### src/rtl/fetch_queue_pkg.sv
// Shared fetch/decode definitions: datapath widths, queue depth and the queue entry type.
package fetch_queue_pkg;

    // Core datapath widths shared by fetch and decode.
    localparam int unsigned INSTR_LEN = 32;
    localparam int unsigned XLEN      = 32;

    // Depth of the instruction queue between fetch and decode.
    localparam int unsigned FETCH_QUEUE_DEPTH = 4;

    // One queued fetch result; decode reuses this type.
    typedef struct packed {
        logic [INSTR_LEN-1:0] instr;
        logic [XLEN-1:0]      tag;
    } fq_entry_t;

endpackage

### src/rtl/fetch_queue.sv
// Instruction queue between fetch and decode. It is a circular FIFO of {instr, tag} entries.
// pipe_stall is taken from registered occupancy only, so decode never reaches back into fetch
// combinationally. flush empties the queue in one cycle for redirects.
module fetch_queue
    import fetch_queue_pkg::*;
#(
    parameter int unsigned DEPTH = FETCH_QUEUE_DEPTH,
    parameter int unsigned CNT_W = $clog2(DEPTH + 1)
) (
    input  logic                 clk,
    input  logic                 rst_n,
    input  logic                 flush,
    input  logic [INSTR_LEN-1:0] in_instr,
    input  logic                 in_valid,
    input  logic [XLEN-1:0]      in_tag,
    output logic                 pipe_stall,
    output logic [INSTR_LEN-1:0] out_instr,
    output logic [XLEN-1:0]      out_tag,
    output logic                 out_valid,
    input  logic                 out_ready,
    output logic [CNT_W-1:0]     count
);

    // Pointers wrap modulo DEPTH; fullness comes from the counter, so no extra wrap bit.
    localparam int unsigned PTR_W = $clog2(DEPTH);

    fq_entry_t        mem_q [DEPTH];
    fq_entry_t        mem_d [DEPTH];
    logic [PTR_W-1:0] wr_ptr_q, wr_ptr_d;
    logic [PTR_W-1:0] rd_ptr_q, rd_ptr_d;
    logic [CNT_W-1:0] count_q, count_d;

    logic full;
    logic empty;
    logic push;
    logic pop;

    // Status and handshake qualifiers; flush cancels both push and pop.
    always_comb begin
        full  = (count_q == CNT_W'(DEPTH));
        empty = (count_q == '0);
        push  = in_valid & ~full & ~flush;
        pop   = ~empty & out_ready & ~flush;
    end

    // Next-state for pointers, occupancy and storage.
    always_comb begin
        wr_ptr_d = wr_ptr_q;
        rd_ptr_d = rd_ptr_q;
        count_d  = count_q;
        mem_d    = mem_q;

        if (flush) begin
            wr_ptr_d = '0;
            rd_ptr_d = '0;
            count_d  = '0;
        end else begin
            if (push) begin
                mem_d[wr_ptr_q] = '{instr: in_instr, tag: in_tag};
                wr_ptr_d        = wr_ptr_q + PTR_W'(1);
            end
            if (pop) begin
                rd_ptr_d = rd_ptr_q + PTR_W'(1);
            end
            // Push while full is already blocked above, so this never exceeds DEPTH.
            count_d = count_q + CNT_W'(push) - CNT_W'(pop);
        end
    end

    // State registers; reset clears storage too so the head reads zero out of reset.
    always_ff @(posedge clk or negedge rst_n) begin
        if (!rst_n) begin
            wr_ptr_q <= '0;
            rd_ptr_q <= '0;
            count_q  <= '0;
            for (int i = 0; i < int'(DEPTH); i++) begin
                mem_q[i] <= '0;
            end
        end else begin
            wr_ptr_q <= wr_ptr_d;
            rd_ptr_q <= rd_ptr_d;
            count_q  <= count_d;
            mem_q    <= mem_d;
        end
    end

    // Outputs: head entry is a direct read of registered storage (no bypass).
    always_comb begin
        out_instr  = mem_q[rd_ptr_q].instr;
        out_tag    = mem_q[rd_ptr_q].tag;
        out_valid  = ~empty;
        pipe_stall = full;
        count      = count_q;
    end

endmodule

### config.mk
export PLATFORM = ihp-sg13g2
export DESIGN_NAME = fetch_queue
export DESIGN_NICKNAME = d
export VERILOG_FILES = /design/src/rtl/fetch_queue_pkg.sv /design/src/rtl/fetch_queue.sv
export SDC_FILE = /design/constraint.sdc
export NUM_CORES = 1
export LEC_CHECK = 0
export BUFFER_PORTS_ARGS = -buffer_cell sg13g2_buf_2
export CAP_MARGIN = 20
export CORE_ASPECT_RATIO = 1.25
export CORE_UTILIZATION = 52
export DETAILED_ROUTE_END_ITERATION = 10
export PLACE_DENSITY = 0.8
export REMOVE_ABC_BUFFERS = 1
export SLEW_MARGIN = 20
export SYNTH_ARGS = -nofsm -noshare
export SYNTH_HDL_FRONTEND = slang
export SYNTH_SLANG_ARGS = --single-unit
### constraint.sdc
create_clock -name clk -period 0.9 [get_ports clk]
set_input_delay 0.045 -clock clk [delete_from_list [all_inputs] [get_ports clk]]
set_output_delay 0.045 -clock clk [all_outputs]
set_load 0.02 [all_outputs]
# After elaboration in Yosys (flattened, before gate mapping)
# Index checks and enable logic that the tools add are counted.
op_classes:
  n_addsub: 4
  n_lt_le_gt_ge: 3
  eq_ne: 1
  n_mux: 11
  bitwise_logic: 9
  n_reduce_logical: 5
op_table:
  columns: ["operator", "count"]
  rows:
  - ["256-bit bitwise mux", 1]
  - ["64-bit 2-to-1 mux", 3]
  - ["64-bit binary-select mux with 2-bit select", 1]
  - ["64-bit demux with 2-bit select", 1]
  - ["2-bit 2-to-1 mux", 4]
  - ["3-bit >= comparator (second input constant)", 2]
  - ["2-bit NOT with 3-bit output", 2]
  - ["2-bit by 1-bit adder with 2-bit output (second input constant)", 2]
  - ["1-bit AND", 4]
  - ["2-bit nonzero test", 2]
  - ["3-bit by 1-bit adder with 3-bit output", 1]
  - ["3-bit == test (second input constant)", 1]
  - ["3-bit logical NOT", 1]
  - ["3-bit by 1-bit < comparator with 1-bit output (second input constant)", 1]
  - ["3-bit 2-to-1 mux", 1]
  - ["1-bit NOT", 3]
  - ["3-bit by 1-bit subtractor with 3-bit output", 1]
  - ["2-bit AND reduction", 1]
  - ["1-bit logical AND", 1]
totals:
  ff_bits: 263
  inputBits: 69
  output_inout_bits: 69

# Logic depth before layout (Yosys ltp)
# Gate-level depths: netlist (run 1).
logic_depth:
  ltp_word: 7
  mapped_depth: 7
  mapped_depth_nobuf: 4

# Least setup slack after synthesis (run 1)
# Ideal clock, no wire load.
synth_path:
  kind: "register to register"
  start: "register count_q[1] (netlist: count[1])"
  end: "register mem_q[10] (netlist bit)"
  setup_ns: 0.118
  t_arrival_ns: 0.943
  required_ns: 0.782
  path_slack_ns: -0.161
  stages_incl_launch_ff: 8
  path_buffers: 3
  synth_period_minus_slack_ns: 1.061
  cell_sequence: "dfrbpq_1 -> buf_8 -> nor2_2 -> nand2_2 -> nand4_1 -> buf_8 -> buf_16 -> mux2_1"
synth_between:
  elab_chain_len: 5
synth_rtl:
  columns: ["element", "line_no", "source"]
  rows:
  - ["from (decl)", "fetch_queue.sv:31", "logic [CNT_W-1:0] count_q, count_d;"]
  - ["from (signal assigned)", "fetch_queue.sv:82", "count_q <= count_d;"]
  - ["3-bit == test", "fetch_queue.sv:40", "full = (count_q == CNT_W'(DEPTH));"]
  - ["1-bit NOT", "fetch_queue.sv:42", "push = in_valid & ~full & ~flush;"]
  - ["1-bit AND (2 in series)", "fetch_queue.sv:42", null]
  - ["2-bit AND reduction (no line)", null, null]
  - ["to (signal assigned)", "fetch_queue.sv:83", "mem_q <= mem_d;"]
  - ["to (decl)", "fetch_queue.sv:27", "fq_entry_t mem_q [DEPTH];"]
# Every way passes these cells.
# A chain may end at the register's enable or synchronous reset.

# Worst setup path in the final report (run 1)
layout_path:
  start: "register rd_ptr_q[0]"
  end: "output out_tag[1]"
layout_between:
  elab_chain_len: 4
layout_rtl:
  columns: ["element", "line_no", "source"]
  rows:
  - ["from (decl)", "fetch_queue.sv:30", "logic [PTR_W-1:0] rd_ptr_q, rd_ptr_d;"]
  - ["from (signal assigned)", "fetch_queue.sv:81", "rd_ptr_q <= rd_ptr_d;"]
  - ["2-bit NOT with 3-bit output (implied by the code)", "fetch_queue.sv:90", "out_tag = mem_q[rd_ptr_q].tag;"]
  - ["64-bit binary-select mux with 2-bit select", "fetch_queue.sv:90", null]
  - ["64-bit 2-to-1 mux (implied by the code) (2 in series)", "fetch_queue.sv:90", null]
  - ["to (decl)", "fetch_queue.sv:18", "output logic [XLEN-1:0] out_tag,"]
# Every way passes these cells. The select of a mux whose other input is x is not followed.

==> reports/results.tsv, run 1 <==
metric	value	unit
outcome	finished with violations	
failing checks	negative setup slack	
vias in the first global route	8004	
Vias/cell	6.713	
synthesis-stage register bit count	263	
ant diodes	0	
Synth Flop Type	dfrbpq_1	
vias post-DR	7042	
RSZ-0062 raised after global routing	yes	
count of cell types in the netlist	29	
worst-margin pin slew	234.1	ps
largest cells by area after synthesis	dfrbpq_1, mux2_1, mux4_1	
critical path required time	850	ps
WHS	57.43	ps
initial antenna violation count	0	
max-fanout violation count	0	
syn avg cell area	32.10	um2
P_leak	1.122	uW
starting DRC count in detailed routing	246	
synth warn	1	
Die H	263.4	um
CP Cell Sequence	buf_8 -> buf_8 -> mux4_1 -> buf_2	
Max Freq	0.8482	GHz
Slew Viols, Final	0	
Yosys top cell area share	0.5937	
Worst slew margin	0.9066	
most numerous cell on the critical path	buf_8	
Post-DRT Antenna Nets	0	
final period utilization	1.310	
TAP cells	0	
layout cell share with drive strength beyond 1	0.3241	
clk root buf	buf_8	
Sum Neg Setup Slack	-40470	ps
Cell Pwr Density	1295	nW/um2
initial core utilization	0.5246	
Max Buffers Root-to-Sink	3	
Reg clk slew, reported paths	30	ps
Rows	60	
sequential-to-total area share from yosys stat	0.5937	
Reg2Reg Setup Slack	-160	ps
buffers added on ports	137	
chip width	217.7	um
DP HPWL	27.18	mm
Final Worst Setup Slack	-278.9	ps
final-report hold violation count	0	
crit path launch type	flop	
worst hold path class	input port to flop	
CORE AREA	41370	um2
clk sinks	263	
max_cap viols	0	
final setup vio count	326	
maximum VDD drop	18.39	mV
Max stage delay cell, worst path	mux4_1	
final clock skew	7.632	ps
CP Max Fanout	8	
die area	57350	um2
crit end category	output pin	
H-tree Lvls	3	
Final GP Congestion	0.5016	
# IOs	138	
first-pass GRT wire length	59.86	mm
DRC	0	
fillcell total	1525	
Pre-antenna DRT Iters	4	
total CTS buffers	42	
grt ovf	0	
Setup CP Type	flop to output pin	
top cells by count, synth	dfrbpq_1, mux2_1, mux4_1, buf_16, buf_8	
synthesized area	21700	um2
pin count of the biggest net entering global routing	9	
CTS tree	done	
count leader, synth	dfrbpq_1	
minimum clock period	1179	ps
critical path arrival	1130	ps
drt total wl	39.98	mm
Yosys top cell by area	dfrbpq_1	
total track usage	0.08944	
wire per inst	38.11	um
cell count after synthesis	676	
Final nets	1112	
CP peak stage delay	260	ps
Area Growth Syn to Fin	33.13	%
Clock Latency Late Sink	310	ps
Top Family by Delay on Critical Path	buffers and inverters	
crit path buf inv count	3	
-- layer usage --
| metal | global-route usage | routed length, um | vias up |
|---|---|---|---|
| Metal1 | - | - | 3569 |
| Metal2 | 0.2328 | 23050 | 3396 |
| Metal3 | 0.1354 | 16570 | 75 |
| Metal4 | 0.0003863 | 349 | 2 |
| Metal5 | 0 | 9 | - |
-- worst paths after layout --
check                       startpoint         end  cells after the start
max in group asynchronous        rst_n   mem_q[64]                      5
setup reg to reg           wr_ptr_q[0]  mem_q[223]                      6
hold reg to reg             mem_q[253]  mem_q[253]                      1
min in group asynchronous        rst_n  mem_q[132]                      3
hold / removal               out_ready    count[2]                      4
setup / recovery           rd_ptr_q[0]  out_tag[1]                      4
-- worst min-delay path, delay by kind of cell --
family	cells	cell delay [ps]
AOI/OAI and AO/OA	1	80
and+or+nand+nor	2	100
buffers and inverters	1	100
-- through the flow --
step	area [um2]	util	setup slack (ps)	instances	power [uW]
6_report	28890	0.6984	-278.9	1049	37410
3_5_place_dp	23850	0.5764	-129.2	907	26280
4_1_cts	28390	0.6863	-296.7	1040	37310
2_1_floorplan	20420	-	-2709	628	24380
3_3_place_gp	23850	0.5764	-119.7	907	26120
5_1_grt	28890	0.6984	-340.0	1049	38490
-- where the power goes --
part | internal, uW | total, uW | switching, uW
clock network | 7160 | 10700 | 3510
registers | 20100 | 21200 | 1140
logic | 3490 | 5540 | 2050
total | 30700 | 37400 | 6700
-- placed cells by master (no fill, tap or decap), drive strengths merged --
| master | Yosys | layout |
|---|---|---|
| and4 | 2 | 2 |
| nor3 | 4 | 4 |
| a221oi | 1 | 1 |
| and2 | 1 | 1 |
| nor2b | 2 | 2 |
| nand4 | 2 | 2 |
| dfrbpq | 263 | 263 |
| nand2b | 3 | 3 |
| inv | 5 | 6 |
| nand2 | 4 | 4 |
| nor2 | 5 | 5 |
| xor2 | 2 | 2 |
| dlygate4sd3 | 0 | 66 |
| buf | 48 | 354 |
| nand3 | 1 | 1 |
| a21oi | 6 | 6 |
| mux4 | 64 | 64 |
| xnor2 | 1 | 1 |
| mux2 | 256 | 256 |
| o21ai | 1 | 1 |
| or3 | 1 | 1 |
| nor4 | 4 | 4 |
-- cell type report --
type / instances / area [um2] / share of cell area
Inverter: 5 / 50.80 / 0.001758
Multi-Input combinational cell: 360 / 7561 / 0.2617
Sequential cell: 263 / 12890 / 0.4463
Clock inverter: 1 / 5.443 / 0.0001884
Clock buffer: 49 / 2027 / 0.07015
Timing Repair Buffer: 371 / 6354 / 0.2199
-- cells by family (layout without fill, tap and decap cells) --
logic type,count (synthesis),after routing,share of synthesized area
compound gates,8,8,0.003846
buf+inv,53,426,0.06070
mux,320,320,0.3264
flops,263,263,0.5937
simple gates,29,29,0.01338
xor+xnor,3,3,0.002007
-- timing repair --
action / 4_1_cts / 5_1_grt
setup endpoints to repair: 310 / 329
hold buffers: 65 / 1
pin swaps: 11 / 12
resized for setup: 103 / 50
cloned: 0 / 0
setup buffers: 21 / 14
hold endpoints to repair: 258 / 2
-- sequential cells by signal, indices dropped and copies added, names as in the netlist --
register and flops:
rd_ptr_q 2, count 3, mem_q 256, wr_ptr_q 2
(Power assumes the default switching activity.)
==> inputs of run 2 (changes only) <==
Settings changed: ABC_AREA set to 1, CORE_UTILIZATION 52 to 53, PLACE_DENSITY 0.8 to 0.82.
==> reports/results.tsv, run 2 <==
metric	value	unit	change
layout cell share with drive strength beyond 1	0.3831		+0.05893
Area Growth Syn to Fin	55.74	%	
ant diodes	0		unchanged
Reg clk slew, reported paths	30	ps	about the same
Final nets	1833		+65%
worst-margin pin slew	235.0	ps	+0.8969 ps
initial core utilization	0.5370		+0.01236
Vias/cell	7.187		+7.1%
crit path launch type	flop		
count of cell types in the netlist	26		-10%
final period utilization	1.407		+0.09678
grt ovf	0		unchanged
Setup CP Type	flop to flop		
chip width	218.4	um	+0.29%
crit end category	flop		
Clock Latency Late Sink	310	ps	about the same
H-tree Lvls	3		unchanged
RSZ-0062 raised after global routing	yes		
Top Family by Delay on Critical Path	buffers and inverters		
Max Freq	0.7899	GHz	-6.9%
CTS tree	done		
outcome	finished with violations		
final clock skew	10.47	ps	+2.843 ps
Worst slew margin	0.9063		about the same
cell count after synthesis	1310		+94%
clk root buf	buf_8		
Top reg by flops	mem_q		
Yosys top cell area share	0.5786		-0.01512
maximum VDD drop	20.19	mV	+9.8%
Final Worst Setup Slack	-366.0	ps	-87.10 ps
total CTS buffers	42		unchanged
Pre-antenna DRT Iters	7		+3
Overall Power	48840	uW	+31%
commonest non-fill, non-tap cells in the layout	o21ai_1, dfrbpq_1, nand2_1		
P_leak	0.9036	uW	-19%
commonest non-fill, non-tap cell in the layout	o21ai_1		
clk sinks	263		unchanged
vias in the first global route	11766		+47%
largest cells by area after synthesis	dfrbpq_1, nand2_1, o21ai_1		
total track usage	0.1330		+0.04361
max reg flops	256		unchanged
max_cap viols	0		unchanged
starting DRC count in detailed routing	1330		+440%
die area	57690	um2	+0.59%
Post-DRT Antenna Nets	0		unchanged
first-pass GRT wire length	89.50	mm	+50%
Max Buffers Root-to-Sink	3		unchanged
final-report hold violation count	0		unchanged
sequential-to-total area share from yosys stat	0.5786		-0.01512
minimum clock period	1266	ps	+87.10 ps
critical path required time	1040	ps	+190 ps
Final GP Congestion	0.5118		+2.0%
synthesized area	22270	um2	+2.6%
critical path arrival	1410	ps	+280 ps
CORE AREA	41480	um2	+0.26%
# IOs	138		unchanged
Max stage delay cell, worst path	dfrbpq_2		
fillcell total	1120		-27%
vias post-DR	12721		+81%
Slew Viols, Final	0		unchanged
pre-CTS setup slack	-263.4	ps	-134.2 ps
wire per inst	37.40	um	-1.9%
count leader, synth	nand2_1		
Cell Pwr Density	1408	nW/um2	+8.8%
crit path buf inv count	5		+2
DRC	0		unchanged
initial antenna violation count	0		unchanged
CP Max Fanout	8		unchanged
failing checks	negative setup slack		
max-fanout violation count	0		unchanged
Non-Filler Cell Area, Final	34690	um2	+20%
TAP cells	0		unchanged
synth warn	1		unchanged
CP Cell Sequence	inv_2 -> nor3_2 -> nor2b_2 -> nand2_2 -> inv_4 -> nand3_1 -> buf_8 -> buf_16 -> buf_16 -> o21ai_1		
DP HPWL	34.28	mm	+26%
Rows	60		unchanged
drt total wl	66.20	mm	+66%
final setup vio count	325		-0.31%
buffers added on ports	137		unchanged
CP peak stage delay	190	ps	-70 ps
Synth Flop Type	dfrbpq_1		
dpl cell area	25510	um2	+7.0%
syn avg cell area	17.00	um2	-47%
Die H	264.2	um	+0.30%
most numerous cell on the critical path	buf_16		
Yosys top cell by area	dfrbpq_1		
worst hold path class	input port to flop		
pin count of the biggest net entering global routing	9		unchanged
synthesis-stage register bit count	263		unchanged
top cells by count, synth	nand2_1, dfrbpq_1, o21ai_1, a21oi_1, inv_1		
[run 2: cell count changes after synthesis, sizes merged, moves of 4 or more]
| cell | change |
|---|---|
| nand2 | +390 |
| o21ai | +259 |
| mux2 | -256 |
| a21oi | +127 |
| inv | +69 |
| a22oi | +64 |
| mux4 | -64 |
| buf | +56 |
| nand3 | +7 |
| nor2 | -4 |
| nor4 | -4 |
[run 2: stage by stage]
step                hold slack, ps  utilization  instances  TNS, ps
CTS                          1.494       0.7986       1752   -58940
floorplan                    103.7            -       1206  -853680
global placement             184.2       0.6150       1601   -33000
detailed placement           186.9       0.6150       1601   -45930
finish                       3.406       0.8363       1770   -84100
global route                 1.943       0.8363       1770  -110560
[run 2: worst reg2reg max path, delay by kind of cell (launching register included)]
family	cells	stage delay [ps]
simple gates	4	340
buf+inv	5	430
compound gates	1	150
flops	1	190
[run 2: final cells by class]
type / instances / area [um2] / share of cell area
clock buffer: 49 / 2027 / 0.05843
clock inverter: 1 / 5.443 / 0.0001569
inverter: 74 / 448.2 / 0.01292
multi-input combinational: 869 / 8225 / 0.2371
sequential: 263 / 12890 / 0.3717
timing repair buffer: 514 / 11090 / 0.3197
[run 2: worst paths after layout]
path | start | end | slack, ps | cells past startpoint
max | count[2] | mem_q[115] | -370 | 10
min | in_tag[3] | mem_q[3] | 3 | 3
max reg2reg | count[2] | mem_q[115] | -370 | 10
min reg2reg | mem_q[185] | mem_q[185] | 290 | 2
max in group asynchronous | rst_n | mem_q[196] | 470 | 4
min in group asynchronous | rst_n | mem_q[137] | 110 | 3
[run 2: metal layers]
metal,global-route usage,share of wire,routed length [um],vias to the layer above
Metal5,0,0.00098,65,-
Metal2,0.3865,0.54,35560,6206
Metal4,0.007073,0.11,7362,12
Metal1,-,-,-,5535
Metal3,0.1655,0.35,23210,968
[run 2: repair_timing]
item / 4_1_cts / 5_1_grt
endpoints found under the hold margin: 219 / 0
hold buffers: 60 / 0
setup buffers: 50 / 31
setup endpoints to repair: 327 / 330
gates resized for setup: 417 / 202
pin swaps: 63 / 65
[run 2: cell families (layout without fill, tap and decap cells)]
kind of cell / count (synthesis) / after routing / share of synthesized area
buffers and inverters: 178 / 638 / 0.09150
DFF: 263 / 263 / 0.5786
AOI/OAI and AO/OA: 457 / 457 / 0.1918
and+or+nand+nor: 410 / 410 / 0.1369
xor gates and xnor gates: 2 / 2 / 0.001304
[run 2: where the power goes]
group | total, uW | switching, uW | internal (uW)
registers | 23800 | 2180 | 21600
logic | 14100 | 7100 | 7040
clock network | 10900 | 3760 | 7170
total | 48800 | 13000 | 35800
==> inputs of run 3 (changes only) <==
Settings changed: CORE_ASPECT_RATIO 1.25 to unset, PLACE_DENSITY 0.82 to 0.79.
==> reports/results.tsv, run 3 (same netlist as run 2, synthesis figures left out) <==
metric	value	unit	change
outcome	finished with violations		
failing checks	negative setup slack		
Placed Cells	1628		+1.7%
Vias/cell	6.914		-3.8%
layout cell share with drive strength beyond 1	0.3724		-0.01064
buffers added on ports	137		unchanged
Flop pwr share	0.491		+0.004
worst-margin pin slew	273.3	ps	+38.30 ps
maximum VDD drop	25.87	mV	+28%
max-fanout violation count	0		unchanged
Reg clk slew, reported paths	30	ps	about the same
starting DRC count in detailed routing	1167		-12%
worst hold path class	input port to flop		
Setup CP Type	flop to flop		
TAP cells	0		unchanged
chip width	240.0	um	+9.9%
Clock Latency Late Sink	310	ps	about the same
Post-DRT Antenna Nets	0		unchanged
max reg flops	256		unchanged
CP Max Fanout	8		unchanged
final period utilization	1.486		+0.07884
DRC	0		unchanged
Max Buffers Root-to-Sink	3		unchanged
Reg-to-Reg Start	count[0]		
Overall Power	48150	uW	-1.4%
FF-to-FF End	mem_q[109]		
Pre-antenna DRT Iters	4		-3
clk root buf	buf_8		
Final GP Congestion	0.5078		-0.78%
Sum Neg Setup Slack	-99830	ps	-15720 ps
initial antenna violation count	0		unchanged
Reg2Reg Setup Slack	-440	ps	-70 ps
fillcell total	1128		+0.71%
grt ovf	0		unchanged
hold path cells	3		unchanged
P_leak	0.8818	uW	-2.4%
area of the multi-input gates	8192	um2	-0.40%
Max stage delay cell, worst path	dfrbpq_2		
critical path arrival	1480	ps	+70 ps
Pint	35540	uW	-0.71%
Metal4 Usage GRT	0.001669		-0.005404
Rows	53		-12%
RSZ-0062 raised after global routing	yes		
crit end category	flop		
max_cap viols	0		unchanged
CORE AREA	40970	um2	-1.2%
initial core utilization	0.5437		+0.006707
gr busiest metal	Metal2		
WHS Endpoint	mem_q[1]		
Die H	240.0	um	-9.2%
# IOs	138		unchanged
power share of the clock group	0.227		+0.003
vias in the first global route	11064		-6.0%
critical path required time	1040	ps	about the same
fin cells	1783		+0.73%
most numerous cell on the critical path	buf_16		
dpl cell area	25490	um2	about the same
DP HPWL	33.54	mm	-2.2%
crit path launch type	flop		
Cell Pwr Density	1407	nW/um2	-0.10%
Slew Viols, Final	0		unchanged
CTS tree	done		
drt total wl	61.94	mm	-6.4%
R2R depth	11		+1
WHS	8.543	ps	+5.136 ps
final-report hold violation count	0		unchanged
Worst slew margin	0.8910		-0.01528
CP Cell Sequence	nor3_2 -> nor2b_2 -> nand2_2 -> inv_4 -> buf_1 -> nand3_1 -> buf_4 -> buf_16 -> buf_16 -> buf_16 -> o21ai_1		
Non-Filler Cell Area, Final	34230	um2	-1.3%
clk sinks	263		unchanged
ant diodes	0		unchanged
total CTS buffers	42		unchanged
CP peak stage delay	210	ps	+20 ps
commonest non-fill, non-tap cells in the layout	nand2_1, o21ai_1, dfrbpq_1		
final setup vio count	327		+0.62%
Final Worst Setup Slack	-437.0	ps	-70.95 ps
Max Freq	0.7479	GHz	-5.3%
wire per inst	34.74	um	-7.1%
Top reg by flops	mem_q		
H-tree Lvls	3		unchanged
hold_sp	in_tag[1]		
Switching Share	0.2619		-0.005268
minimum clock period	1337	ps	+70.95 ps
Area Growth Syn to Fin	53.69	%	
vias post-DR	12327		-3.1%
pin count of the biggest net entering global routing	9		unchanged
NetSw	12610	uW	-3.4%
sequential cell area	12890	um2	unchanged
total track usage	0.1102		-0.02287
die area	57600	um2	-0.15%
Gate power share	0.282		-0.008
commonest non-fill, non-tap cell in the layout	nand2_1		
first-pass GRT wire length	76.30	mm	-15%
Final nets	1846		+0.71%
grt Metal2 use	0.2954		-0.09113
final clock skew	9.097	ps	-1.378 ps
global routing usage on Metal3	0.1587		-0.006767
run 3: worst max-delay path: cells and delay by family, from the launching register on:
family	cells	cell delay (ps)
AOI/OAI and AO/OA	1	160
buffers and inverters	6	500
DFF	1	210
and+or+nand+nor	4	300
run 3: timing repair:
| item | CTS | global route |
|---|---|---|
| hold endpoints to repair | 207 | 1 |
| resized for setup | 181 | 389 |
| endpoints found under the setup margin | 327 | 328 |
| pin swaps | 59 | 77 |
| hold buffers | 58 | 1 |
| setup buffers | 16 | 36 |
run 3: worst max-delay path by stage:
stage / start / end / slack, ps / depth (start not counted)
finish: count[0] / mem_q[109] / -440 / 11
CTS: rd_ptr_q[0] / out_tag[17] / -310 / 7
detailed placement: count[0] / mem_q[124] / -280 / 10
global route: count[0] / mem_q[219] / -530 / 9
global placement: count[0] / mem_q[95] / -230 / 10
floorplan: count[1] / mem_q[128] / -2720 / 6
run 3: power by group through the flow:
stage                     logic (uW)  registers, uW  clock network, uW
final                          13600          23700              10900
after global routing           14500          23900              11300
after CTS                      11000          23100              10700
after detailed placement        9450          23100                  0
after global placement          9130          23000                  0
after floorplan                 5170          22900                  0
run 3: per-stage QoR:
stage / utilization / worst slack, ps
detailed placement: 0.6222 / -282.6
floorplan: - / -2719
CTS: 0.7335 / -309.0
global placement: 0.6222 / -225.0
global route: 0.8355 / -525.2
finish: 0.8355 / -437.0
run 3: cell type report:
class,instances,area share
Timing Repair Buffer,527,0.3115
Multi-Input combinational cell,869,0.2393
Inverter,74,0.01309
Sequential cell,263,0.3767
Clock buffer,49,0.05921
Clock inverter,1,0.0001590
run 3: per-layer routing:
metal   wire length [um]  share of wire  up-vias
Metal5                30        0.00048        -
Metal4              5033          0.081        8
Metal3             22940           0.37      758
Metal2             33940           0.55     5991
Metal1                 -              -     5570
